File: src/rtl/dff_arb_pkg.sv
// Shared definitions for the shared-register write arbiter: FSM state encoding
// and its width.
package dff_arb_pkg;

  localparam int STATE_W = 2;

  typedef enum logic [STATE_W-1:0] {
    ST_IDLE  = 2'd0,
    ST_GRANT = 2'd1,
    ST_ACK   = 2'd2
  } state_e;

endpackage

File: src/rtl/dff_reg.sv
// WIDTH-bit shared state register with load enable and a complement output
// that tracks q at all times, including during reset.
module dff_reg #(
  parameter int WIDTH = 8
) (
  input  logic             clk,
  input  logic             rst,
  input  logic             load,
  input  logic [WIDTH-1:0] d,
  output logic [WIDTH-1:0] q,
  output logic [WIDTH-1:0] qnot
);

  logic [WIDTH-1:0] q_q;
  logic [WIDTH-1:0] q_d;

  always_comb begin
    q_d = q_q;
    if (load) begin
      q_d = d;
    end
  end

  always_ff @(posedge clk) begin
    if (rst) begin
      q_q <= '0;
    end else begin
      q_q <= q_d;
    end
  end

  assign q    = q_q;
  assign qnot = ~q_q;

endmodule

File: src/rtl/dff_write_arbiter.sv
// Round-robin write arbiter in front of a single shared register: each write
// runs IDLE -> GRANT -> ACK, and the register captures at the end of GRANT.
module dff_write_arbiter
  import dff_arb_pkg::*;
#(
  parameter int NREQ  = 4,
  parameter int WIDTH = 8
) (
  input  logic                    clk,
  input  logic                    rst,
  input  logic [NREQ-1:0]         req,
  input  logic [NREQ*WIDTH-1:0]   wdata,
  output logic [NREQ-1:0]         grant,
  output logic [NREQ-1:0]         ack,
  output logic [WIDTH-1:0]        q,
  output logic [WIDTH-1:0]        qnot,
  output logic                    busy,
  output logic [$clog2(NREQ)-1:0] owner
);

  localparam int IDX_W = $clog2(NREQ);
  localparam logic [IDX_W-1:0] LAST_IDX = IDX_W'(NREQ - 1);

  state_e           state_q, state_d;
  logic [IDX_W-1:0] ptr_q, ptr_d;
  logic [IDX_W-1:0] winner_q, winner_d;
  logic [IDX_W-1:0] owner_q, owner_d;
  logic [IDX_W-1:0] rr_pick;
  logic             rr_found;
  logic             load;
  logic [WIDTH-1:0] load_data;
  logic [WIDTH-1:0] slice [NREQ];

  genvar gi;
  generate
    for (gi = 0; gi < NREQ; gi++) begin : g_req
      assign slice[gi] = wdata[gi*WIDTH +: WIDTH];
      assign grant[gi] = (state_q == ST_GRANT) && (winner_q == IDX_W'(gi));
      assign ack[gi]   = (state_q == ST_ACK)   && (winner_q == IDX_W'(gi));
    end
  endgenerate

  // Search starts just after the last successful writer; the wrap is an
  // explicit compare so non-power-of-two NREQ never indexes past the end.
  always_comb begin
    logic [IDX_W-1:0] cand;
    rr_pick  = '0;
    rr_found = 1'b0;
    cand     = ptr_q;
    for (int k = 0; k < NREQ; k++) begin
      cand = (cand == LAST_IDX) ? '0 : cand + 1'b1;
      if (!rr_found && req[cand]) begin
        rr_found = 1'b1;
        rr_pick  = cand;
      end
    end
  end

  always_comb begin
    state_d  = state_q;
    ptr_d    = ptr_q;
    winner_d = winner_q;
    owner_d  = owner_q;
    load     = 1'b0;
    case (state_q)
      ST_IDLE: begin
        if (rr_found) begin
          winner_d = rr_pick;
          state_d  = ST_GRANT;
        end
      end
      ST_GRANT: begin
        // A winner that dropped req before the closing edge forfeits the slot.
        if (req[winner_q]) begin
          load    = 1'b1;
          ptr_d   = winner_q;
          owner_d = winner_q;
          state_d = ST_ACK;
        end else begin
          state_d = ST_IDLE;
        end
      end
      ST_ACK: begin
        state_d = ST_IDLE;
      end
      default: begin
        state_d = ST_IDLE;
      end
    endcase
  end

  always_ff @(posedge clk) begin
    if (rst) begin
      state_q  <= ST_IDLE;
      ptr_q    <= LAST_IDX;
      winner_q <= '0;
      owner_q  <= '0;
    end else begin
      state_q  <= state_d;
      ptr_q    <= ptr_d;
      winner_q <= winner_d;
      owner_q  <= owner_d;
    end
  end

  assign load_data = slice[winner_q];
  assign busy      = (state_q != ST_IDLE);
  assign owner     = owner_q;

  dff_reg #(
    .WIDTH(WIDTH)
  ) u_reg (
    .clk (clk),
    .rst (rst),
    .load(load),
    .d   (load_data),
    .q   (q),
    .qnot(qnot)
  );

endmodule

File: config.mk
export PLATFORM = ihp-sg13g2
export DESIGN_NAME = dff_write_arbiter
export DESIGN_NICKNAME = d
export VERILOG_FILES = /design/src/rtl/dff_arb_pkg.sv /design/src/rtl/dff_reg.sv /design/src/rtl/dff_write_arbiter.sv
export SDC_FILE = /design/constraint.sdc
export NUM_CORES = 1
export LEC_CHECK = 0
export ABC_AREA = 1
export CORE_AREA = 22 22 85 88
export CTS_BUF_LIST = sg13g2_buf_16
export CTS_CLUSTER_DIAMETER = 80
export DETAILED_ROUTE_END_ITERATION = 7
export DIE_AREA = 0 0 107 110
export DONT_BUFFER_PORTS = 1
export PLACE_DENSITY = 0.7
export SLEW_MARGIN = 20
export SYNTH_ARGS = -nofsm -noshare
export SYNTH_HDL_FRONTEND = slang
export SYNTH_SLANG_ARGS = --single-unit
File: constraint.sdc
create_clock -name clk -period 1.1 [get_ports clk]
set_input_delay 0.22 -clock clk [delete_from_list [all_inputs] [get_ports clk]]
set_output_delay 0.22 -clock clk [all_outputs]
set_load 0.005 [all_outputs]
## Yosys cells after proc, flatten, opt, wreduce, memory -nomap -nowiden

Cells that the tools add are included.
Widths: inputs -> output; s select.

| cells by class | value |
|---|---|
| $add $sub $neg | 4 |
| order comparisons | 6 |
| equality and inequality tests | 10 |
| mux-type cells | 30 |
| bitwise gates (word level) | 2 |
| reduce and logical (&&, ||, !) cells | 19 |

Operator list:

| cell | count |
|---|---|
| $mux 2 | 10 |
| $bmux 8 s2 | 1 |
| $mux 8 | 2 |
| $lt 2x3->1 const B | 5 |
| $eq 2x2->1 const B | 7 |
| $logic_and 1x1->1 | 11 |
| $mux 1 | 11 |
| $bmux 1 s2 | 5 |
| $add 2x1->2 const B | 4 |
| $not 8->8 | 1 |
| $eq 2x1->1 const B | 2 |
| $logic_not 2->1 | 2 |
| $pmux 2 s2 | 1 |
| $reduce_and 2->1 | 2 |
| $ge 3x3->1 const B | 1 |
| $logic_not 1->1 | 3 |
| $not 2->3 | 1 |
| $ne 2x2->1 const B | 1 |
| $reduce_bool 2->1 | 1 |

| word-level totals | value |
|---|---|
| bits in registers | 16 |
| bits of input ports | 38 |
| output and inout bits | 27 |
| word-level logic and storage cells | 76 |

## Longest topological paths before layout

Gate-level depths: netlist of run 1.

| logic depth | value |
|---|---|
| word-level depth | 16 |
| gate-level depth with buffers | 11 |

## Modules after synthesis

From an unflattened synthesis of run 1, not the netlist that was laid out.

| second synthesis, totals | value |
|---|---|
| cell total of the unflattened synthesis | 196 |
| area total of the unflattened synthesis | 2347.2 um^2 |

Modules (own cells, without submodules):

| module | instances | cells an instance | area an instance (um^2) |
|---|---|---|---|
| dff_write_arbiter | 1 | 136 | 1459.9 |
| dff_reg | 1 | 60 | 887.2 |

## Worst setup path before layout of run 1

Ideal clock, no wire load.

| timing path | value |
|---|---|
| kind | register to register |
| from | reg winner_q[0] |
| to | reg owner_q[0] (netlist: owner[0]) |
| library setup time | 0.121 ns |
| data arrival time | 0.925 ns |
| slack | 0.055 ns |
| stages on the path, launching flop included | 9 |
| buffers on the path | 0 |
| clock period less this slack | 1.045 ns |
| cells stage by stage | dfrbpq_1 inv_4 nor2_2 a22oi_1 a21oi_2 inv_4 nor2_2 a21oi_1 nor2_1 |

| on the way | value |
|---|---|
| word-level cells in the longest chain between the ends | 3 |

RTL lines:

| what | RTL line | text |
|---|---|---|
| start: declaration | dff_write_arbiter.sv:26 | `logic [IDX_W-1:0] winner_q, winner_d;` |
| start signal: assignment | dff_write_arbiter.sv:101 | `winner_q <= winner_d;` |
| $bmux 1 s2 | dff_write_arbiter.sv:74 | `if (req[winner_q]) begin` |
| $mux 1 (implied by the code) | dff_write_arbiter.sv:74 |  |
| $reduce_and 2->1 (no line) | n/a |  |
| end signal: assignment | dff_write_arbiter.sv:102 | `owner_q <= owner_d;` |
| end: declaration | dff_write_arbiter.sv:27 | `logic [IDX_W-1:0] owner_q, owner_d;` |

Several ways; a longest one is shown, not always the timed one. The select of a mux whose other input is x is not followed.
A chain may end at the register's enable or synchronous reset.

## Worst setup path after layout of run 1

| timing path | value |
|---|---|
| from | reg winner_q[1] |
| to | out grant[0] |

| on the way | value |
|---|---|
| word-level cells in the longest chain between the ends | 2 |

RTL lines:

| what | RTL line | text |
|---|---|---|
| $logic_not 2->1 | dff_write_arbiter.sv:38 | `assign grant[gi] = (state_q == ST_GRANT) && (winner_q == IDX_W'(gi));` |
| $logic_and 1x1->1 | dff_write_arbiter.sv:38 |  |
| end: declaration | dff_write_arbiter.sv:13 | `output logic [NREQ-1:0] grant,` |

No other way between the ends.

==> impl_metrics.ini, run 1 <==
[pwr]
power_leakage_nw = 106
p_sw_share_pct = 28.5
p_clk_share_pct = 32.6
switching_power_w = 0.000757
ir_drop_mv = 11.1
pwr-share-seq_pct = 39.3
p_int_w = 0.00190
power_density_nw_per_um2 = 1050
power_frac_comb_pct = 28.1

[setup_path]
max_stage_delay_ps = 210
cp_cell_sequence = nor2_2 -> buf_1 -> inv_1 -> nor2_1
required_ps = 880
crit_buf_inv = 2
start_kind = register
critPathKind = register to output port
critPathArrivalTime_ps = 800
critPathTopFamily = buffers and inverters
slowest_stage = dfrbpq_2
end_kind = output port
cp_max_fo = 7

[synthesis]
yosys.cell_types.count = 22
ys.flop_type = dfrbpq_1
synth_seq_cells = 16
avgSynthCellArea_um2 = 12.1
synth_largest_area_cell = dfrbpq_1
synth_cells = 171
synth_seq_area_share_pct = 38.0
syn_area_um2 = 2060
synthTopCellsByArea = dfrbpq_1 38%, nand2_1 11%, nor2_1 9.2%
synth_top_cell_area_share_pct = 38.0
yosysWarnings = 1

[timing]
fin_crit_ps = 1020
slew_viol_final = 0
clock.fmax_mhz = 980
finalHoldViolations = 0
worst_clock_skew_ps = 1.17
drv_fanout = 0
tightest_slew_ps = 192
setup_viol = 0
grt_setup_unrepaired = false
fin_crit_sh_pct = 92.8
slew_headroom_pct = 92.3
tns_ps = 0
hold_ws_ps = 144

[worst_hold_path]
hp-class = input port to register

[finish]
layout-drive-gt1-share_pct = 12.7
syn2layout_area_growth_pct = 22.5
nNetsFinal = 244
antenna_cells = 0
fillers = 230

[outcome]
status = finished clean

[die]
start_util_pct = 51.0
rows = 17
die_x_um = 107
dieHeight_um = 110
die_area_um2 = 11800
ioPinCount = 65
taps = 0
core_um2 = 4040

[grt]
grt.overflow.total = 0
grt_usage_pct = 6.34
grt_pass1_wl_um = 7790
grt_max_degree = 9
antenna_found_initial = 0
grt_pass1_vias = 1137

[drt]
wl_metal4_um = 172
totalWireLength_um = 5210
wl_metal3_um = 2180
routedWlPerCell_um = 25.6
viasPerCell = 5.59
vias = 1141
antenna_left = 0
wl_metal2_um = 2860
drc = 0
drtIter0Drc = 134
firstDrtPassIters = 4

[clock_tree]
insertion_delay_ps = 130
cts_sinks = 16
ctsLongestPathBuffers = 2
h-tree-depth = 2
numCtsBuffers = 5
cts_tree = done
root_buffer = buf_16
path_clk_slew_ps = 20
postCtsHoldBufs = 0

[placed_design]
io_buffers = 0
gp_congestion = 0.568
dp_hpwl_um = 4390

[job]
cap_viol_max_count = 0
-- sequential cells by signal (all words and copies together), names as in the netlist --
| signal | flops |
|---|---|
| ptr_q | 2 |
| u_reg.q | 8 |
| owner | 2 |
| state_q | 2 |
| winner_q | 2 |
-- path summary, 6_finish.rpt --
check | startpoint | endpoint | slack [ps] | cells past startpoint
min reg2reg | owner[0]$_SDFFE_PP0P_ | owner[0]$_SDFFE_PP0P_ | 320 | 2
max reg2reg | ptr_q[0]$_SDFFE_PP1P_ | winner_q[0]$_SDFFE_PP0P_ | 90 | 10
min | rst | owner[0]$_SDFFE_PP0P_ | 140 | 1
max | winner_q[1]$_SDFFE_PP0P_ | grant[0] | 80 | 4
-- layer usage --
metal | global-route usage, % | share of wire [%]
Metal2 | 17.4 | 55
Metal4 | 0 | 3.3
Metal3 | 8.89 | 42
Metal5 | 0 | 0
-- synthesized netlist by cell type (2+ instances only) --
cell and count:
and2_1 4, nor2_2 4, a22oi_1 10, nand3_1 3, inv_1 29, dfrbpq_1 16
nand2_1 31, inv_4 2, a21oi_1 13, a221oi_1 4, nor3_1 3, o21ai_1 17
nor2_1 26
-- cells by family (layout without fill, tap and decap cells) --
kind of cell	after synthesis	after routing	share of synthesized area [%]
and+or+nand+nor	73	73	27.6
AOI/OAI and AO/OA	45	45	22.0
buffers and inverters	34	52	10.7
DFF	16	16	38.0
xor gates and xnor gates	2	2	1.41
other	1	16	0.352
-- timing repair --
| action | 4_1_cts | 5_1_grt |
|---|---|---|
| pin swaps | 1 | 0 |
| setup buffers | 2 | 0 |
| gates resized for setup | 0 | 10 |
| setup endpoints to repair | 1 | 14 |
-- power groups by stage --
stage	sequential [W]	combinational, W	clock (W)
3_5_place_dp	0.00104	0.000710	0
2_1_floorplan	0.00101	0.000527	0
5_1_grt	0.00106	0.000841	0.000899
4_1_cts	0.00104	0.000722	0.000877
6_report	0.00105	0.000747	0.000867
3_3_place_gp	0.00104	0.000684	0
-- area by class of cell --
class | instances | area [um2] | share of cell area [%]
inverter | 32 | 189 | 7.47
sequential | 16 | 789 | 31.3
multi-input combinational | 120 | 1060 | 42.0
clock buffer | 5 | 227 | 8.98
timing repair buffer | 15 | 143 | 5.68
tie | 16 | 116 | 4.60
-- cells in the final DEF, fill, tap and decap left out, drive strengths merged --
cell type  Yosys  layout
dfrbpq        16      16
nand3          3       3
buf            2      20
nand2         32      32
tiehi          1      16
xor2           1       1
o21ai         17      17
a221oi         4       4
nor3           3       3
nor2          30      30
nor2b          1       1
a21oi         14      14
and2           4       4
xnor2          1       1
a22oi         10      10
inv           32      32
-- metrics by stage --
stage | instance area (um2) | setup slack, ps | utilization [%] | power (W) | cells
5_1_grt | 2530 | 6.57 | 62.5 | 0.00280 | 204
4_1_cts | 2490 | 31.7 | 61.7 | 0.00264 | 204
3_3_place_gp | 2250 | 37.3 | 55.6 | 0.00173 | 197
6_report | 2530 | 79.3 | 62.5 | 0.00266 | 204
2_1_floorplan | 2170 | 54.6 | - | 0.00154 | 186
3_5_place_dp | 2250 | 19.6 | 55.6 | 0.00175 | 197
(Power assumes the default switching activity.)
==> run 2: changes to the inputs <==
- CORE_AREA: 22 22 85 88 -> 20 20 83 86
- DIE_AREA: 0 0 107 110 -> 0 0 103 106
==> run 2 against run 1 <==
  * Global-route usage up 0.28 points
  * Wire length up 2.5%
  * Register-to-register slack worse by 60 ps
  * Utilization up 5.2 points
  * Count of clock-buffer cells in the layout is the same
  * Sequential cell count is the same
  * Cell count grew 1.5%
  * Combinational power grew 3.2%
  * Non-clock buffer count up 3
  * Via count rose by 2.6%
  * Sequential power about the same
  * Critical endpoint is now u_reg.q[0]$_SDFFE_PP0P_
==> impl_metrics.ini, run 2 (synthesis gave the netlist of run 1 again) <==
[setup_path]
worstReg2RegEnd = u_reg.q[0]$_SDFFE_PP0P_
required_ps = 1100
critPathKind = register to register
crit-reg2reg-launch = winner_q[0]$_SDFFE_PP0P_
start_kind = register
reg2reg_depth = 7
end_kind = register
rrSetupSlack_ps = 30
cp_max_fo = 8
critPathArrivalTime_ps = 1070

[timing]
slew_headroom_pct = 92.8
worst_slack_ps = 26.5
tightest_slew_ps = 179
fin_crit_sh_pct = 97.6
clock.fmax_mhz = 932
drv_fanout = 0
grt_setup_unrepaired = true
tns_ps = 0
slew_viol_final = 0
setup_viol = 0
fin_crit_ps = 1070
worst_clock_skew_ps = 1.13
finalHoldViolations = 0

[finish]
design_area_um2 = 2550
final_cell_mix = 28 x inv_1, 27 x nand2_1, 25 x nor2_1, 17 x o21ai_1, 16 x tiehi
largest_register_ffs = 8
syn2layout_area_growth_pct = 23.9
nNetsFinal = 247
final_util_pct = 67.7
antenna_cells = 0
fillers = 217
layout-drive-gt1-share_pct = 14.5
final_common_cell = inv_1

[drt]
totalWireLength_um = 5340
vias = 1171
viasPerCell = 5.66
drtIter0Drc = 56
firstDrtPassIters = 4
drc = 0
routedWlPerCell_um = 25.8
antenna_left = 0

[grt]
grt_usage_pct = 6.63
grt_pass1_wl_um = 7890
grt_util_metal3_pct = 10.4
grt_max_degree = 9
grt_busiest_layer = Metal2
grt_use_metal2_pct = 17.1
grtUsagemetal4_pct = 0
antenna_found_initial = 0
grt_pass1_vias = 1185
grt.overflow.total = 0

[clock_tree]
h-tree-depth = 2
ctsLongestPathBuffers = 2
postCtsHoldBufs = 0
insertion_delay_ps = 130
root_buffer = buf_16
cts_sinks = 16
path_clk_slew_ps = 20
numCtsBuffers = 5
cts_tree = done

[placed_design]
gp_congestion = 0.569
placed_area_um2 = 2260
dp_hpwl_um = 4590
io_buffers = 0
post-place-ws_ps = 11.1

[pwr]
pwr-share-seq_pct = 39.2
power_frac_comb_pct = 28.8
p_int_w = 0.00191
power_leakage_nw = 85.7
p_sw_share_pct = 28.5
power_density_nw_per_um2 = 1050
switching_power_w = 0.000764
ir_drop_mv = 11.3
p_clk_share_pct = 32.0

[die]
rows = 16
ioPinCount = 65
core_um2 = 3770
die_area_um2 = 10900
die_x_um = 103
dieHeight_um = 106
taps = 0
start_util_pct = 54.6

[worst_hold_path]
min_from = rst
hold_end = owner[1]$_SDFFE_PP0P_
holdPathStages = 1
hp-class = input port to register

[outcome]
status = finished clean

[job]
cap_viol_max_count = 0
## run 2: cell types whose count changed in the layout (fill, tap and decap cells not counted)
cell	change
nand2_2	+2
nor2b_2	+1
buf_4	-1
buf_2	+2
buf_1	+2
nand2_1	-2
nor2b_1	-1
## run 2: cell type report
type,instances,area [um2],area share [%]
Clock buffer,5,227,8.88
Inverter,32,189,7.39
Multi-Input combinational cell,120,1070,42.0
Sequential cell,16,789,30.9
Tie cell,16,116,4.55
Timing Repair Buffer,18,161,6.32
## run 2: power groups by stage
| stage | Combinational [W] | Sequential, W | Clock, W |
|---|---|---|---|
| floorplan | 0.000527 | 0.00101 | 0 |
| global placement | 0.000691 | 0.00104 | 0 |
| detailed placement | 0.000713 | 0.00105 | 0 |
| CTS | 0.000723 | 0.00104 | 0.000866 |
| global route | 0.000862 | 0.00106 | 0.000891 |
| finish | 0.000771 | 0.00105 | 0.000856 |
## run 2: timing repair
item / CTS / global route
hold endpoints to repair: 0 / 0
endpoints found under the setup margin: 4 / 13
pin swaps: 0 / 2
setup buffers: 0 / 4
gates resized for setup: 3 / 12
gates cloned: 0 / 0
## run 2: stage by stage
step / power, W / hold WS, ps / cells
2_1_floorplan: 0.00154 / 276 / 186
3_3_place_gp: 0.00173 / 281 / 198
3_5_place_dp: 0.00176 / 280 / 198
4_1_cts: 0.00263 / 142 / 203
5_1_grt: 0.00282 / 141 / 207
6_report: 0.00268 / 145 / 207
## run 2: layer usage
layer | part of all wire, % | vias up | wire length (um)
Metal5 | 0.11 | - | 6
Metal4 | 1.6 | 2 | 88
Metal3 | 43 | 23 | 2320
Metal2 | 55 | 522 | 2930
Metal1 | - | 624 | -
## run 2: how the worst max path moves through the flow
stage                                  start                        to  slack, ps  cells after the start
CTS                 winner_q[0]$_SDFFE_PP0P_   u_reg.q[6]$_SDFFE_PP0P_          9                      7
global placement       ptr_q[0]$_SDFFE_PP1P_  winner_q[1]$_SDFFE_PP0P_         40                      9
finish              winner_q[0]$_SDFFE_PP0P_   u_reg.q[0]$_SDFFE_PP0P_         30                      7
global route        winner_q[0]$_SDFFE_PP0P_   u_reg.q[0]$_SDFFE_PP0P_        -30                      7
detailed placement  winner_q[0]$_SDFFE_PP0P_   u_reg.q[1]$_SDFFE_PP0P_         10                      7
floorplan           winner_q[0]$_SDFFE_PP0P_     owner[0]$_SDFFE_PP0P_         50                      8
## run 2: critical path: stages (launching register included)
cell	delay, ps
dfrbpq_2	220
inv_4	50
nor2_2	80
a22oi_1	110
a21oi_2	170
buf_4	170
o21ai_1	60
a21oi_1	80
==> run 3: changes to the inputs <==
- PLACE_DENSITY: 0.7 -> not set
- PLACE_DENSITY_LB_ADDON: not set -> 0.15
==> run 3 against run 2 <==
  * Wire length is 1.4% lower
  * Combinational power is 2.7% lower
  * Hold slack better by 0.58 ps
  * Die area stayed put
  * Sequential share of layout area is 0.22 points higher
  * Setup slack better by 42 ps
  * Maximum frequency is 4.1% higher
  * Via count hardly changed
  * Design area is 0.71% lower
  * Highest routed layer is now Metal4
==> impl_metrics.ini, run 3 (synthesis gave the netlist of run 1 again) <==
[timing]
grt_setup_unrepaired = true
worst_slack_ps = 68.9
tns_ps = 0
slew_headroom_pct = 92.5
fin_crit_sh_pct = 93.7
clock.fmax_mhz = 970
worst_clock_skew_ps = 1.35
setup_viol = 0
drv_fanout = 0
hold_ws_ps = 145
slew_viol_final = 0
fin_crit_ps = 1030
tightest_slew_ps = 188
finalHoldViolations = 0

[drt]
totalWireLength_um = 5270
vias = 1172
wl_metal4_um = 70
viasPerCell = 5.72
wl_metal3_um = 2360
wl_metal2_um = 2840
antenna_left = 0
drc = 0
drtIter0Drc = 84
firstDrtPassIters = 4
routedWlPerCell_um = 25.7

[setup_path]
end_kind = output port
start_kind = register
max_stage_delay_ps = 220
critPathArrivalTime_ps = 810
critPathKind = register to output port
slowest_stage = dfrbpq_2
cp_common_cell = buf_2
cp_cell_sequence = inv_4 -> nor2_2 -> buf_2 -> buf_2 -> inv_1 -> nor2_1
required_ps = 880
cp_max_fo = 5

[die]
ioPinCount = 65
taps = 0
start_util_pct = 54.6
core_um2 = 3770
dieHeight_um = 106
rows = 16
die_area_um2 = 10900
die_x_um = 103

[grt]
grt.overflow.total = 0
grt_pass1_wl_um = 8010
grt_pass1_vias = 1198
grt_max_degree = 9
grt_usage_pct = 6.81
antenna_found_initial = 0

[finish]
nNetsFinal = 245
seqCellArea_um2 = 789
antenna_cells = 0
final_common_cell = nand2_1
largest_register_ffs = 8
layout-drive-gt1-share_pct = 14.6
final_cell_mix = 29 x nand2_1, 27 x inv_1, 25 x nor2_1, 17 x o21ai_1, 16 x tiehi
syn2layout_area_growth_pct = 23.1
final_util_pct = 67.2
multi_input_area_um2 = 1070
fillers = 202

[clock_tree]
postCtsHoldBufs = 0
insertion_delay_ps = 130
path_clk_slew_ps = 20
cts_sinks = 16
root_buffer = buf_16
cts_tree = done
ctsLongestPathBuffers = 2
h-tree-depth = 2
numCtsBuffers = 5

[placed_design]
gp_congestion = 0.569
dp_hpwl_um = 4430
post-place-ws_ps = 12.8
io_buffers = 0

[pwr]
power_density_nw_per_um2 = 1050
ir_drop_mv = 7.06
power_leakage_nw = 90.6
p_total_w = 0.00266

[outcome]
status = finished clean

[worst_hold_path]
hp-class = input port to register

[job]
cap_viol_max_count = 0
==> run 3: cell count changes in the layout (fill, tap and decap cells not counted), sizes merged <==
| cell | previous run | this run |
|---|---|---|
| buf | 23 | 21 |
==> run 3: path summary, 6_finish.rpt <==
path                            startpoint  depth (start not counted)                       to  slack (ps)
hold reg to reg      owner[1]$_SDFFE_PP0P_                          2    owner[1]$_SDFFE_PP0P_         330
setup reg to reg  winner_q[1]$_SDFFE_PP0P_                          9    owner[1]$_SDFFE_PP0P_          80
setup / recovery  winner_q[0]$_SDFFE_PP0P_                          6                 grant[1]          70
hold / removal                         rst                          1  state_q[0]$_SDFFE_PP0P_         150
==> run 3: area by class of cell <==
type / count / area share (%)
multi-input combinational: 120 / 42.0
sequential: 16 / 31.1
clock buffer: 5 / 8.94
inverter: 32 / 7.51
timing repair buffer: 16 / 5.87
tie: 16 / 4.58
==> run 3: metrics by stage <==
stage          area [um2]  instances
2_1_floorplan        2170        186
3_3_place_gp         2240        197
3_5_place_dp         2240        197
4_1_cts              2470        202
5_1_grt              2540        205
6_report             2540        205
==> run 3: routing by layer <==
metal | vias to the layer above | track usage (%) | share of wire [%]
Metal5 | - | 0 | 0
Metal4 | 0 | 0 | 1.3
Metal1 | 620 | - | -
Metal3 | 24 | 10.8 | 45
Metal2 | 528 | 17.4 | 54
==> run 3: critical path: cells and delay by family (launching register included) <==
kind,cells,cell delay [ps]
buf+inv,4,310
flops,1,220
simple gates,2,150
==> run 3: what timing repair did <==
item,4_1_cts,5_1_grt
endpoints found under the setup margin,4,17
pin swaps,0,3
setup buffers,0,3
gates resized for setup,4,12
==> run 3: report_power, final <==
part	total, W	switching, W	internal, W
logic	0.000750	0.000453	0.000297
registers	0.00105	0.0000916	0.000956
clock network	0.000866	0.000206	0.000660
